File: config.mk
export PLATFORM = asap7
export DESIGN_NAME = control_sequencer_flat
export DESIGN_NICKNAME = d
export VERILOG_FILES = /design/src/rtl/control_sequencer_if.sv /design/src/rtl/control_sequencer.sv /design/src/flat_wrapper.sv
export SDC_FILE = /design/constraint.sdc
export NUM_CORES = 1
export LEC_CHECK = 0
export BUFFER_PORTS_ARGS = -buffer_cell BUFx2_ASAP7_75t_R
export CAP_MARGIN = 40
export CELL_PAD_IN_SITES_DETAIL_PLACEMENT = 1
export CELL_PAD_IN_SITES_GLOBAL_PLACEMENT = 1
export CORE_MARGIN = 1
export CORE_UTILIZATION = 37
export CORNER = BC
export DETAILED_ROUTE_END_ITERATION = 10
export HOLD_SLACK_MARGIN = 10.0
export MAX_ROUTING_LAYER = M5
export PLACE_DENSITY = 0.83
export SYNTH_ARGS = -nofsm -noshare
export SYNTH_HDL_FRONTEND = slang
export SYNTH_SLANG_ARGS = --single-unit
File: constraint.sdc
# times in ps, capacitances in fF
create_clock -name clk -period 210 [get_ports clk]
set_input_delay 42 -clock clk [delete_from_list [all_inputs] [get_ports clk]]
set_output_delay 42 -clock clk [all_outputs]
set_load 2 [all_outputs]
File: src/rtl/control_sequencer_if.sv
// control_sequencer_if: opcode/memory handshake and datapath strobe bundle for the instruction sequencer
interface control_sequencer_if #(parameter int CNT_W = 16);
   logic             start;
   logic [7:0]       d;
   logic             ir_i;
   logic             ir_hlt;
   logic             mem_ack;
   logic             mem_req;
   logic             mem_we;
   logic [1:0]       ar_sel;
   logic             ir_ld;
   logic             pc_inc;
   logic             pc_ld;
   logic             dr_ld;
   logic             alu_go;
   logic             reg_go;
   logic [7:0]       opc;
   logic [2:0]       state;
   logic             halted;
   logic             mem_err;
   logic             illegal;
   logic [CNT_W-1:0] instr_cnt;
   modport master (
      output start, d, ir_i, ir_hlt, mem_ack,
      input  mem_req, mem_we, ar_sel, ir_ld, pc_inc, pc_ld, dr_ld, alu_go, reg_go,
             opc, state, halted, mem_err, illegal, instr_cnt
   );
   modport slave (
      input  start, d, ir_i, ir_hlt, mem_ack,
      output mem_req, mem_we, ar_sel, ir_ld, pc_inc, pc_ld, dr_ld, alu_go, reg_go,
             opc, state, halted, mem_err, illegal, instr_cnt
   );
endinterface

File: src/rtl/control_sequencer.sv
// control_sequencer: fetch/decode/indirect/execute FSM driving memory handshake and datapath strobes
module control_sequencer #(
   parameter int WAIT_MAX = 15,
   parameter int CNT_W    = 16
) (
   input logic                clk,
   input logic                rst,
   control_sequencer_if.slave bus
);
   localparam logic [2:0] IDLE      = 3'd0;
   localparam logic [2:0] FETCH     = 3'd1;
   localparam logic [2:0] READ_IR   = 3'd2;
   localparam logic [2:0] DECODE    = 3'd3;
   localparam logic [2:0] INDIR     = 3'd4;
   localparam logic [2:0] EXEC_MEM  = 3'd5;
   localparam logic [2:0] EXEC_DONE = 3'd6;
   localparam logic [2:0] HALT      = 3'd7;
   logic [2:0]       state, nxt;
   logic [7:0]       opc;
   logic [7:0]       wait_cnt;
   logic [CNT_W-1:0] cnt;
   logic             mem_err;
   logic             is_alu, mem_req, timeout, retire;
   assign is_alu  = |opc[2:0];
   assign mem_req = state == READ_IR || state == INDIR ||
                    (state == EXEC_MEM && (is_alu || opc[3] || opc[5]));
   assign timeout = mem_req && !bus.mem_ack && wait_cnt == 8'(WAIT_MAX - 1);
   always_comb begin
      nxt = state;
      case (state)
         IDLE:      nxt = bus.start ? FETCH : IDLE;
         FETCH:     nxt = READ_IR;
         READ_IR:   nxt = bus.mem_ack ? DECODE : READ_IR;
         DECODE:    nxt = bus.d[7] ? (bus.ir_hlt ? HALT : FETCH) :
                          bus.d[6] ? FETCH : bus.ir_i ? INDIR : EXEC_MEM;
         INDIR:     nxt = bus.mem_ack ? EXEC_MEM : INDIR;
         EXEC_MEM:  nxt = (is_alu || opc[5]) ? (bus.mem_ack ? EXEC_DONE : EXEC_MEM) :
                          opc[3] ? (bus.mem_ack ? FETCH : EXEC_MEM) : FETCH;
         EXEC_DONE: nxt = FETCH;
         default:   nxt = HALT;
      endcase
      if (timeout) nxt = HALT;
   end
   assign retire = (nxt == FETCH && (state == DECODE || state == EXEC_MEM || state == EXEC_DONE)) ||
                   (state == DECODE && nxt == HALT);
   always_ff @(posedge clk) begin
      if (rst) begin
         state    <= IDLE;
         opc      <= '0;
         wait_cnt <= '0;
         cnt      <= '0;
         mem_err  <= 1'b0;
      end else begin
         state    <= nxt;
         opc      <= state == DECODE ? bus.d : opc;
         wait_cnt <= (mem_req && !bus.mem_ack) ? wait_cnt + 8'd1 : 8'd0;
         cnt      <= retire ? cnt + CNT_W'(1) : cnt;
         mem_err  <= mem_err | timeout;
      end
   end
   assign bus.mem_req   = mem_req;
   assign bus.mem_we    = state == EXEC_MEM && !is_alu && (opc[3] || opc[5]);
   assign bus.ar_sel    = state == FETCH ? 2'b01 :
                          (state == DECODE && !bus.d[7] && !bus.d[6]) ? 2'b10 :
                          (state == INDIR && bus.mem_ack) ? 2'b11 : 2'b00;
   assign bus.ir_ld     = state == READ_IR && bus.mem_ack;
   assign bus.pc_inc    = (state == READ_IR && bus.mem_ack) || (state == EXEC_DONE && opc[5]);
   assign bus.pc_ld     = (state == EXEC_MEM && !is_alu && !opc[3] && opc[4]) ||
                          (state == EXEC_DONE && opc[5]);
   assign bus.dr_ld     = state == EXEC_MEM && is_alu && bus.mem_ack;
   assign bus.alu_go    = state == EXEC_DONE && is_alu;
   assign bus.reg_go    = state == DECODE && bus.d[7] && !bus.ir_hlt;
   assign bus.illegal   = state == DECODE && !bus.d[7] && bus.d[6];
   assign bus.opc       = opc;
   assign bus.state     = state;
   assign bus.halted    = state == HALT;
   assign bus.mem_err   = mem_err;
   assign bus.instr_cnt = cnt;
endmodule

File: src/flat_wrapper.sv
// flat-port wrapper written by rule: the top's interface ports become plain ports
module control_sequencer_flat 
#(
   parameter int WAIT_MAX = 15,
   parameter int CNT_W    = 16
)
  (clk, rst, bus_start, bus_d, bus_ir_i, bus_ir_hlt, bus_mem_ack, bus_mem_req, bus_mem_we, bus_ar_sel, bus_ir_ld, bus_pc_inc, bus_pc_ld, bus_dr_ld, bus_alu_go, bus_reg_go, bus_opc, bus_state, bus_halted, bus_mem_err, bus_illegal, bus_instr_cnt);
  control_sequencer_if #(.CNT_W(CNT_W)) bus_i ();
  input logic clk;
  input logic rst;
  input wire logic [$bits(bus_i.start)-1:0] bus_start;
  input wire logic [$bits(bus_i.d)-1:0] bus_d;
  input wire logic [$bits(bus_i.ir_i)-1:0] bus_ir_i;
  input wire logic [$bits(bus_i.ir_hlt)-1:0] bus_ir_hlt;
  input wire logic [$bits(bus_i.mem_ack)-1:0] bus_mem_ack;
  output wire logic [$bits(bus_i.mem_req)-1:0] bus_mem_req;
  output wire logic [$bits(bus_i.mem_we)-1:0] bus_mem_we;
  output wire logic [$bits(bus_i.ar_sel)-1:0] bus_ar_sel;
  output wire logic [$bits(bus_i.ir_ld)-1:0] bus_ir_ld;
  output wire logic [$bits(bus_i.pc_inc)-1:0] bus_pc_inc;
  output wire logic [$bits(bus_i.pc_ld)-1:0] bus_pc_ld;
  output wire logic [$bits(bus_i.dr_ld)-1:0] bus_dr_ld;
  output wire logic [$bits(bus_i.alu_go)-1:0] bus_alu_go;
  output wire logic [$bits(bus_i.reg_go)-1:0] bus_reg_go;
  output wire logic [$bits(bus_i.opc)-1:0] bus_opc;
  output wire logic [$bits(bus_i.state)-1:0] bus_state;
  output wire logic [$bits(bus_i.halted)-1:0] bus_halted;
  output wire logic [$bits(bus_i.mem_err)-1:0] bus_mem_err;
  output wire logic [$bits(bus_i.illegal)-1:0] bus_illegal;
  output wire logic [$bits(bus_i.instr_cnt)-1:0] bus_instr_cnt;
  assign bus_i.start = bus_start;
  assign bus_i.d = bus_d;
  assign bus_i.ir_i = bus_ir_i;
  assign bus_i.ir_hlt = bus_ir_hlt;
  assign bus_i.mem_ack = bus_mem_ack;
  assign bus_mem_req = bus_i.mem_req;
  assign bus_mem_we = bus_i.mem_we;
  assign bus_ar_sel = bus_i.ar_sel;
  assign bus_ir_ld = bus_i.ir_ld;
  assign bus_pc_inc = bus_i.pc_inc;
  assign bus_pc_ld = bus_i.pc_ld;
  assign bus_dr_ld = bus_i.dr_ld;
  assign bus_alu_go = bus_i.alu_go;
  assign bus_reg_go = bus_i.reg_go;
  assign bus_opc = bus_i.opc;
  assign bus_state = bus_i.state;
  assign bus_halted = bus_i.halted;
  assign bus_mem_err = bus_i.mem_err;
  assign bus_illegal = bus_i.illegal;
  assign bus_instr_cnt = bus_i.instr_cnt;
  control_sequencer #(.WAIT_MAX(WAIT_MAX), .CNT_W(CNT_W)) u_core (.clk(clk), .rst(rst), .bus(bus_i));
endmodule
==> metrics.cfg, run 1 <==
[status]
result_of_the_run = finished with violations
violations = negative setup slack

[floorplanning]
fp-row-count = 31
die_width_um = 10.69
fp.dieArea_um2 = 114.2
die_height_um = 10.69
initial_utilization_pct = 38.61
pin_count = 54
coreArea_um2 = 72.32

[finish]
ratio_of_cells_with_drive_above_1_in_the_final_layout_pct = 55.02
multi_input_area_um2 = 15.95
n_fill_cell = 538
number_of_antenna_diodes = 0
final_cell_mix = BUFx3, BUFx2, DFFHQNx1, INVx1, AND3x1
mostFrequentLayoutCell = BUFx3
postLayoutCellArea_um2 = 39.41
layout.nets = 342
layout.area.seq_um2 = 10.50
syn_to_final_growth_pct = 41.15

[timing]
worstMarginPinSlew_ps = 64.63
maxClockFrequency_mhz = 4557
relSlewSlack_pct = 79.80
final.setup.worst_slack_ps = -9.451
setup_repair_after_global_routing_missed_its_margin = yes
finalMaxSlewViolations = 0
period_share_pct = 104.5
worst_clock_skew_ps = 3.831
hold-worst-slack_ps = 22.78
report.final.setup_viol = 14
tns_ps = -71.61
timing.final.crit_period_ps = 219.5
hold_violations = 0

[power_and_ir_drop]
report.power.total_uw = 530.1
power_switching_share_pct = 27.18
clk_pwr_share_pct = 26.7
ir_drop_worst_vdd_mv = 2.534
internal_power_uw = 386.0
p_sw_uw = 144.1
power_density_relative_to_cell_area_mw_per_mm2 = 13450
share_seq_of_total_power_pct = 50.7
p_leak_nw = 29.66
combinationalPowerShare_pct = 22.6

[clock_tree]
htree_num_levels = 2
tritoncts = done
cts_num_sinks = 36
cts-root-to-sink-buffers = 2
cts-buffers-inserted = 5
worstSkewPairLatency_ps = 39
clk_pin_slew_ps = 25
cts_root_buffer = BUFx2

[logic_synthesis]
synth.net_count = 239
syn_avg_cell_area_um2 = 0.1241
netlist_top_cells_area = DFFHQNx1, AND3x1, INVx1, AND2x2, OR2x2
synth.yosys.seq_area_share_pct = 37.60
synthCells = 225
ys.flop_type = DFFHQNx1
cell_type_contributing_the_most_total_cell_area_after_synthesis = DFFHQNx1
synth-async-reset-ratio_pct = 0
netlist_area_um2 = 27.92
synth-warning-count = 1
ys_seq_elements = 36
yosys.area.top_type_share_pct = 37.60
synth.lib_cells_used.distinct = 33

[placed_design]
placement.io_buffers = 53
finalWeightedCongestion = 0.5780
postPlaceCellArea_um2 = 35.71
pre_cts_slack_ps = -9.388
detailedPlacementHpwl_um = 499

[worst_hold_path]
worst_hold_path_type = input pin to flop

[drt]
post_drt_via_cell_ratio = 5.974
m4RoutedLength_um = 60
postRouteAntennaNets = 0
route.detailed.wl_per_inst_um = 1.788
drt-m2-wl_um = 265
firstDrtPassIters = 2
detail_route.iter0.violations = 32
route.detailed.drc = 0
wl_m3_um = 350
vias = 2336
detail_route.wirelength_um = 699

[setup_path]
cp-start-kind = flop
critPathTopFamily = flip-flops
worstSetupPathType = flop to output port
max_stage_delay_ps = 50
path_cells = INVx2, BUFx6f, AND2x4, AO21x1, AND2x2, BUFx3
critical_path.max_fanout = 5
worstPathArrival_ps = 177
critical_path.slowest_cell = DFFHQNx1
required_ps = 168
worstSetupEndpointType = output port
cp.buffers_inverters = 3

[global_routing]
grtUsageTotal_pct = 9.849
use_m3_pct = 15.59
grtUsagem2_pct = 15.59
gr-max-usage-layer = M2
global_route.usage.m4_pct = 3.065
first_global_vias = 2338
largest_net_degree_at_the_start_of_global_routing = 25
gr-total-overflow = 0
grt_pass1_wl_mm = 1.094

[run]
drv_cap = 0

-- per-layer routing --
layer | part of all wire [%] | vias up
M7 | 0 | -
M6 | 0 | 0
M5 | 3.0 | 0
M4 | 8.6 | 24
M3 | 50 | 113
M2 | 38 | 1239
M1 | - | 960
-- cells by family after synthesis --
group | Yosys count | share of synthesized area (%)
simple gates | 108 | 36.92
buf+inv | 43 | 8.042
flops | 36 | 37.60
compound gates | 30 | 12.85
xor+xnor | 8 | 4.595
-- power groups by stage --
stage	combinational, mW	clock (mW)	sequential (mW)
global placement	0.0913	0	0.280
floorplan	0.0573	0	0.280
global route	0.124	0.151	0.269
finish	0.120	0.141	0.269
detailed placement	0.0921	0	0.280
CTS	0.110	0.143	0.269
-- stage by stage --
stage | std cells | util, %
final | 391 | 54.50
after detailed placement | 363 | 49.38
after CTS | 383 | 53.29
after global placement | 363 | 49.38
after global routing | 391 | 54.50
after floorplan | 225 | -
-- flip-flops by register name (all words and copies together) (netlist names) --
| name | count |
|---|---|
| u_core.bus.mem_err | 1 |
| u_core.bus.instr_cnt | 16 |
| u_core.bus.opc | 8 |
| u_core.wait_cnt | 8 |
| u_core.bus.state | 3 |
-- worst paths after layout --
check / startpoint / to / slack (ps) / cells past startpoint
min: rst / u_core.bus.state[0] / 23 / 3
max: u_core.bus.state[2] / bus_ar_sel[0] / -9 / 6
max reg2reg: u_core.bus.state[0] / u_core.bus.instr_cnt[15] / -7 / 7
min reg2reg: u_core.bus.mem_err / u_core.bus.mem_err / 38 / 1
-- area by class of cell --
type / count / area share, %
Multi-Input combinational cell: 146 / 40.47
Sequential cell: 36 / 26.64
Inverter: 36 / 4.107
Tap cell: 62 / 4.588
Timing Repair Buffer: 103 / 22.60
Clock buffer: 8 / 1.591
-- tightest hold or removal path: cells and delay by family --
family	cells	cell delay [ps]
buf+inv	2	26
compound gates	1	7
-- Yosys cell counts, types with 2 or more instances --
| cell type | count |
|---|---|
| AND2x2 | 16 |
| OA21x2 | 3 |
| OA211x2 | 8 |
| AND4x2 | 2 |
| XOR2x2 | 2 |
| AOI21x1 | 4 |
| OR2x2 | 16 |
| NAND2x1 | 12 |
| NOR2x1 | 5 |
| OR4x1 | 3 |
| XNOR2x2 | 6 |
| AND3x2 | 3 |
| AND4x1 | 2 |
| INVx1 | 33 |
| OR3x1 | 12 |
| AND3x1 | 27 |
| AO21x1 | 5 |
| BUFx2 | 5 |
| AND5x1 | 2 |
| INVx2 | 3 |
| DFFHQNx1 | 36 |
| OAI21x1 | 6 |
| OR5x1 | 4 |
-- what timing repair did --
action | 4_1_cts | 5_1_grt
hold buffers | 0 | 1
gates resized for setup | 26 | 6
endpoints found under the setup margin | 10 | 22
pin swaps | 12 | 13
hold endpoints to repair | 0 | 1
setup buffers | 14 | 7
Power figures use the tool's default switching activity.
==> run 2: changes to the inputs <==
CELL_PAD_IN_SITES_DETAIL_PLACEMENT = unset   (was 1)
CELL_PAD_IN_SITES_GLOBAL_PLACEMENT = unset   (was 1)
CORE_UTILIZATION = 49   (was 37)
PLACE_DENSITY = 0.84   (was 0.83)
==> run 2 against run 1 <==
  * The flow still finishes with violations (negative setup slack)
  * Worst hold slack worse by 8.8 ps
  * Sequential power is essentially flat
  * Sequential cell count stayed put
  * Utilization rose by 16 points
  * Clock power rose by 8%
  * Final area shrank 1.7%
  * Sequential share of layout area is 0.49 points higher
  * Critical path depth stayed put
  * Critical endpoint is now bus_pc_ld
  * Highest routed layer unchanged
==> metrics.cfg, run 2 (synthesis results as in run 1) <==
[status]
result_of_the_run = finished with violations
violations = negative setup slack

[power_and_ir_drop]
power_density_relative_to_cell_area_mw_per_mm2 = 13910
p_leak_nw = 29.30
report.power.total_uw = 539.2
ir_drop_worst_vdd_mv = 3.355

[global_routing]
first_global_vias = 2227
gr-total-overflow = 0
largest_net_degree_at_the_start_of_global_routing = 25
grtUsageTotal_pct = 10.68
grt_pass1_wl_um = 947

[timing]
period_share_pct = 103.4
setup_repair_after_global_routing_missed_its_margin = yes
worst_clock_skew_ps = 2.876
maxClockFrequency_mhz = 4604
tns_ps = -48.43
relSlewSlack_pct = 81.12
hold_violations = 0
timing.final.crit_period_ps = 217.2
final.setup.worst_slack_ps = -7.219
worstMarginPinSlew_ps = 60.41
report.final.setup_viol = 12
finalMaxSlewViolations = 0

[placed_design]
pre_cts_slack_ps = -9.417
finalWeightedCongestion = 0.5768
place_inst = 352
placement.io_buffers = 53
detailedPlacementHpwl_um = 427.3

[floorplanning]
fp.dieArea_um2 = 91.16
coreArea_um2 = 54.72
initial_utilization_pct = 51.03
die_width_um = 9.548
fp-row-count = 27
die_height_um = 9.548
pin_count = 54

[drt]
route.detailed.drc = 0
m4RoutedLength_um = 55
post_drt_via_cell_ratio = 6.139
detail_route.wirelength_um = 591
vias = 2302
drt-m2-wl_um = 228
wl_m3_um = 285
postRouteAntennaNets = 0
detail_route.iter0.violations = 12
route.detailed.wl_per_inst_um = 1.576
firstDrtPassIters = 4

[setup_path]
worstSetupEndpointType = output port
cp-start-kind = flop
worstSetupPathType = flop to output port
cp.buffers_inverters = 3
required_ps = 168
max_stage_delay_ps = 44
worstPathArrival_ps = 175
critical_path.slowest_cell = DFFHQNx1
critPathTopFamily = flip-flops
path_cells = INVx2, BUFx6f, AND3x4, AND4x1, AO21x1, BUFx3
critical_path.max_fanout = 6

[finish]
layout.area.seq_um2 = 10.51
number_of_antenna_diodes = 0
finalNonFillerCells = 375
fin_util_pct = 70.82
flip_flop_count_of_the_largest_register_after_layout = 16
n_fill_cell = 261
layout.nets = 335
multi_input_area_um2 = 15.86
syn_to_final_growth_pct = 38.80
mostFrequentLayoutCell = BUFx2
final_cell_mix = BUFx2, BUFx3, DFFHQNx1, INVx1, AND3x1
ratio_of_cells_with_drive_above_1_in_the_final_layout_pct = 53.58

[clock_tree]
clk_pin_slew_ps = 24
cts-root-to-sink-buffers = 2
cts_root_buffer = BUFx2
tritoncts = done
cts_num_sinks = 36
htree_num_levels = 2
worstSkewPairLatency_ps = 38
cts-buffers-inserted = 5

[worst_hold_path]
worst_hold_path_type = input pin to flop

[run]
drv_cap = 0

[run 2: stage by stage]
stage,hold slack [ps],instance area [µm²]
floorplan,35.25,27.92
global placement,36.37,35.15
detailed placement,36.43,35.15
CTS,13.03,37.40
global route,11.30,38.75
finish,13.97,38.75
[run 2: power breakdown]
part	internal, mW	switching [mW]
logic	0.0641	0.0537
registers	0.265	0.00384
clock network	0.0702	0.0821
[run 2: routing by layer]
layer	GRT usage (%)	part of all wire, %
M3	16.37	48
M7	-	0
M5	2.975	3.4
M4	3.721	9.3
M6	-	0
M2	16.94	39
[run 2: area by class of cell]
cell class / instances / area share (%)
Timing Repair Buffer: 96 / 21.97
Clock buffer: 7 / 1.731
Tap cell: 54 / 4.063
Inverter: 36 / 4.176
Multi-Input combinational cell: 146 / 40.93
Sequential cell: 36 / 27.13
[run 2: final timing paths]
kind	start	end	slack (ps)	cells past startpoint
setup reg to reg	u_core.bus.state[1]	u_core.bus.instr_cnt[15]	-4	7
hold / removal	rst	u_core.bus.state[2]	14	2
setup / recovery	u_core.bus.state[2]	bus_pc_ld	-7	6
hold reg to reg	u_core.bus.mem_err	u_core.bus.mem_err	37	1
[run 2: what timing repair did]
| item | CTS | global route |
|---|---|---|
| resized for setup | 23 | 15 |
| hold buffers | 0 | 0 |
| pin swaps | 4 | 11 |
| setup buffers | 9 | 7 |
| endpoints found under the setup margin | 9 | 17 |
==> run 3: changes to the inputs <==
ABC_AREA = 1   (was unset)
CORE_UTILIZATION = 51   (was 49)
SKIP_LAST_GASP = 1   (was unset)
==> run 3 against run 2 <==
  * The flow still finishes with violations (negative setup slack)
  * Cell count grew 23%
  * Sequential share of layout area fell by 5.6 points
  * Global-route usage fell by 0.33 points
  * Worst hold slack gained 11 ps
  * Non-clock buffer count increased by 18
  * Clock skew up 1.0 ps
  * Critical path depth is 1 higher
  * Fmax down 6.6%
  * Die area grew 21%
  * Via count increased by 16%
==> metrics.cfg, run 3 <==
[floorplanning]
pin_count = 54
die_height_um = 10.51
coreArea_um2 = 70.96
initial_utilization_pct = 52.04
fp.dieArea_um2 = 110.4
fp-row-count = 31
die_width_um = 10.51

[placed_design]
detailedPlacementHpwl_um = 515.5
finalWeightedCongestion = 0.5490
placement.io_buffers = 53
place_inst = 438
pre_cts_slack_ps = -18.16
postPlaceCellArea_um2 = 45.18

[logic_synthesis]
synth.lib_cells_used.distinct = 32
netlist_area_um2 = 36.93
synthCells = 288
synth.net_count = 302
synth.yosys.seq_area_share_pct = 28.42
ys.flop_type = DFFHQNx1
syn_avg_cell_area_um2 = 0.1282
synth-warning-count = 1
yosys.area.top_type_share_pct = 28.42
ys_seq_elements = 36
post_synth_most_frequent_cells = INVx1, DFFHQNx1, NAND2x1
netlist_top_cells_area = DFFHQNx1, NAND2x1, AOI21x1, NAND2x2, OAI21x1
synth-async-reset-ratio_pct = 0
cell_type_contributing_the_most_total_cell_area_after_synthesis = DFFHQNx1
synthMostInstantiatedCell = INVx1

[clock_tree]
tritoncts = done
clk_pin_slew_ps = 27
worstSkewPairLatency_ps = 40
cts_num_sinks = 36
cts-root-to-sink-buffers = 2
htree_num_levels = 2
cts-buffers-inserted = 5
cts_root_buffer = BUFx2

[setup_path]
required_ps = 168
critical_path.max_fanout = 5
critPathTopFamily = buffers and inverters
cp.buffers_inverters = 4
worstSetupPathType = flop to output port
max_stage_delay_ps = 48
worstPathArrival_ps = 191
path_cells = BUFx6f, INVx6, NAND2x2, NOR2x1, BUFx3, AO32x1, BUFx3
cp-start-kind = flop
critical_path.most_common_cell = BUFx3
critical_path.slowest_cell = DFFHQNx2
worstSetupEndpointType = output port

[power_and_ir_drop]
report.power.total_uw = 662.2
combinationalPowerShare_pct = 26.1
power_switching_share_pct = 29.16
p_sw_uw = 193.1
p_leak_nw = 37.33
clk_pwr_share_pct = 33.2
power_density_relative_to_cell_area_mw_per_mm2 = 13570
share_seq_of_total_power_pct = 40.7
ir_drop_worst_vdd_mv = 5.167
internal_power_uw = 469.1

[finish]
finalNonFillerCells = 460
ratio_of_cells_with_drive_above_1_in_the_final_layout_pct = 52.01
number_of_antenna_diodes = 0
final_cell_mix = BUFx3, BUFx2, INVx1, DFFHQNx1
postLayoutCellArea_um2 = 48.78
syn_to_final_growth_pct = 32.10
layout.nets = 412
mostFrequentLayoutCell = BUFx3
flip_flop_count_of_the_largest_register_after_layout = 16

[timing]
final.setup.worst_slack_ps = -22.52
relSlewSlack_pct = 77.45
worstMarginPinSlew_ps = 72.15
finalMaxSlewViolations = 0
report.final.setup_viol = 28
timing.final.crit_period_ps = 232.5
maxClockFrequency_mhz = 4301
worst_clock_skew_ps = 3.905
period_share_pct = 110.7
setup_repair_after_global_routing_missed_its_margin = yes
hold_violations = 0

[drt]
route.detailed.drc = 0
detail_route.wirelength_um = 695
firstDrtPassIters = 2
route.detailed.wl_per_inst_um = 1.511
postRouteAntennaNets = 0
detail_route.iter0.violations = 37
vias = 2665
post_drt_via_cell_ratio = 5.793

[global_routing]
grtUsageTotal_pct = 10.35
grt_pass1_wl_mm = 1.155
largest_net_degree_at_the_start_of_global_routing = 20
first_global_vias = 2750
gr-total-overflow = 0

[status]
result_of_the_run = finished with violations
violations = negative setup slack

[run]
drv_cap = 0

[worst_hold_path]
worst_hold_path_type = input pin to flop

[run 3: cell types whose count changed after synthesis, sizes merged, moves of 11 or more]
cell	delta
OAI21	+15
OR2	-16
OR3	-11
AOI21	+19
XOR2	+13
AND3	-19
OA21	+15
INV	+11
NAND2	+38
NOR2	+26
[run 3: area by class of cell]
type | count | area [µm²]
Multi-Input combinational cell | 194 | 22.61
Fill cell | 341 | 22.18
Sequential cell | 36 | 10.51
Timing Repair Buffer | 114 | 10.32
Inverter | 47 | 2.493
Tap cell | 62 | 1.808
Clock buffer | 7 | 1.035
[run 3: metal layers]
layer / routed length (µm) / track usage (%)
M2: 251 / 16.73
M3: 374 / 16.99
M4: 44 / 2.461
M5: 24 / 2.218
M6: 0 / -
M7: 0 / -
[run 3: worst paths after layout]
check	cells after the start	slack (ps)	start	endpoint
hold reg to reg	1	42	u_core.wait_cnt[2]	u_core.wait_cnt[2]
hold / removal	3	25	bus_d[3]	u_core.bus.opc[3]
setup / recovery	7	-23	u_core.bus.state[1]	bus_pc_ld
setup reg to reg	12	-21	u_core.bus.state[1]	u_core.bus.instr_cnt[11]
[run 3: logic make-up (layout without fill, tap and decap cells)]
group | Yosys count | after routing | share of synthesized area (%)
flip-flops | 36 | 36 | 28.42
XOR/XNOR | 15 | 15 | 6.514
AO/OA/AOI/OAI | 70 | 70 | 21.32
AND/OR/NAND/NOR | 109 | 109 | 32.10
buffers and inverters | 58 | 168 | 11.65
[run 3: worst min-delay path, cell delays in order]
cell and delay [ps]:
BUFx2 10, OA21x2 15, OA21x2 11
[run 3: power by group through the flow]
stage          Clock [mW]  Combinational [mW]  Sequential (mW)
2_1_floorplan           0               0.112            0.283
3_3_place_gp            0               0.149            0.282
3_5_place_dp            0               0.149            0.282
4_1_cts             0.220               0.170            0.270
5_1_grt             0.227               0.179            0.270
6_report            0.220               0.173            0.270
[run 3: repair_timing]
action	CTS	global route
pin swaps	21	10
setup buffers	12	3
gates resized for setup	26	6
hold buffers	0	0
endpoints found under the setup margin	28	28
[run 3: metrics by stage]
step,hold WS (ps),setup TNS [ps],utilization [%]
floorplan,40.87,-354.8,-
global placement,41.54,-227.1,63.67
detailed placement,41.76,-256.0,63.67
CTS,19.76,-408.2,68.19
global route,23.21,-665.8,68.75
finish,24.62,-489.7,68.75
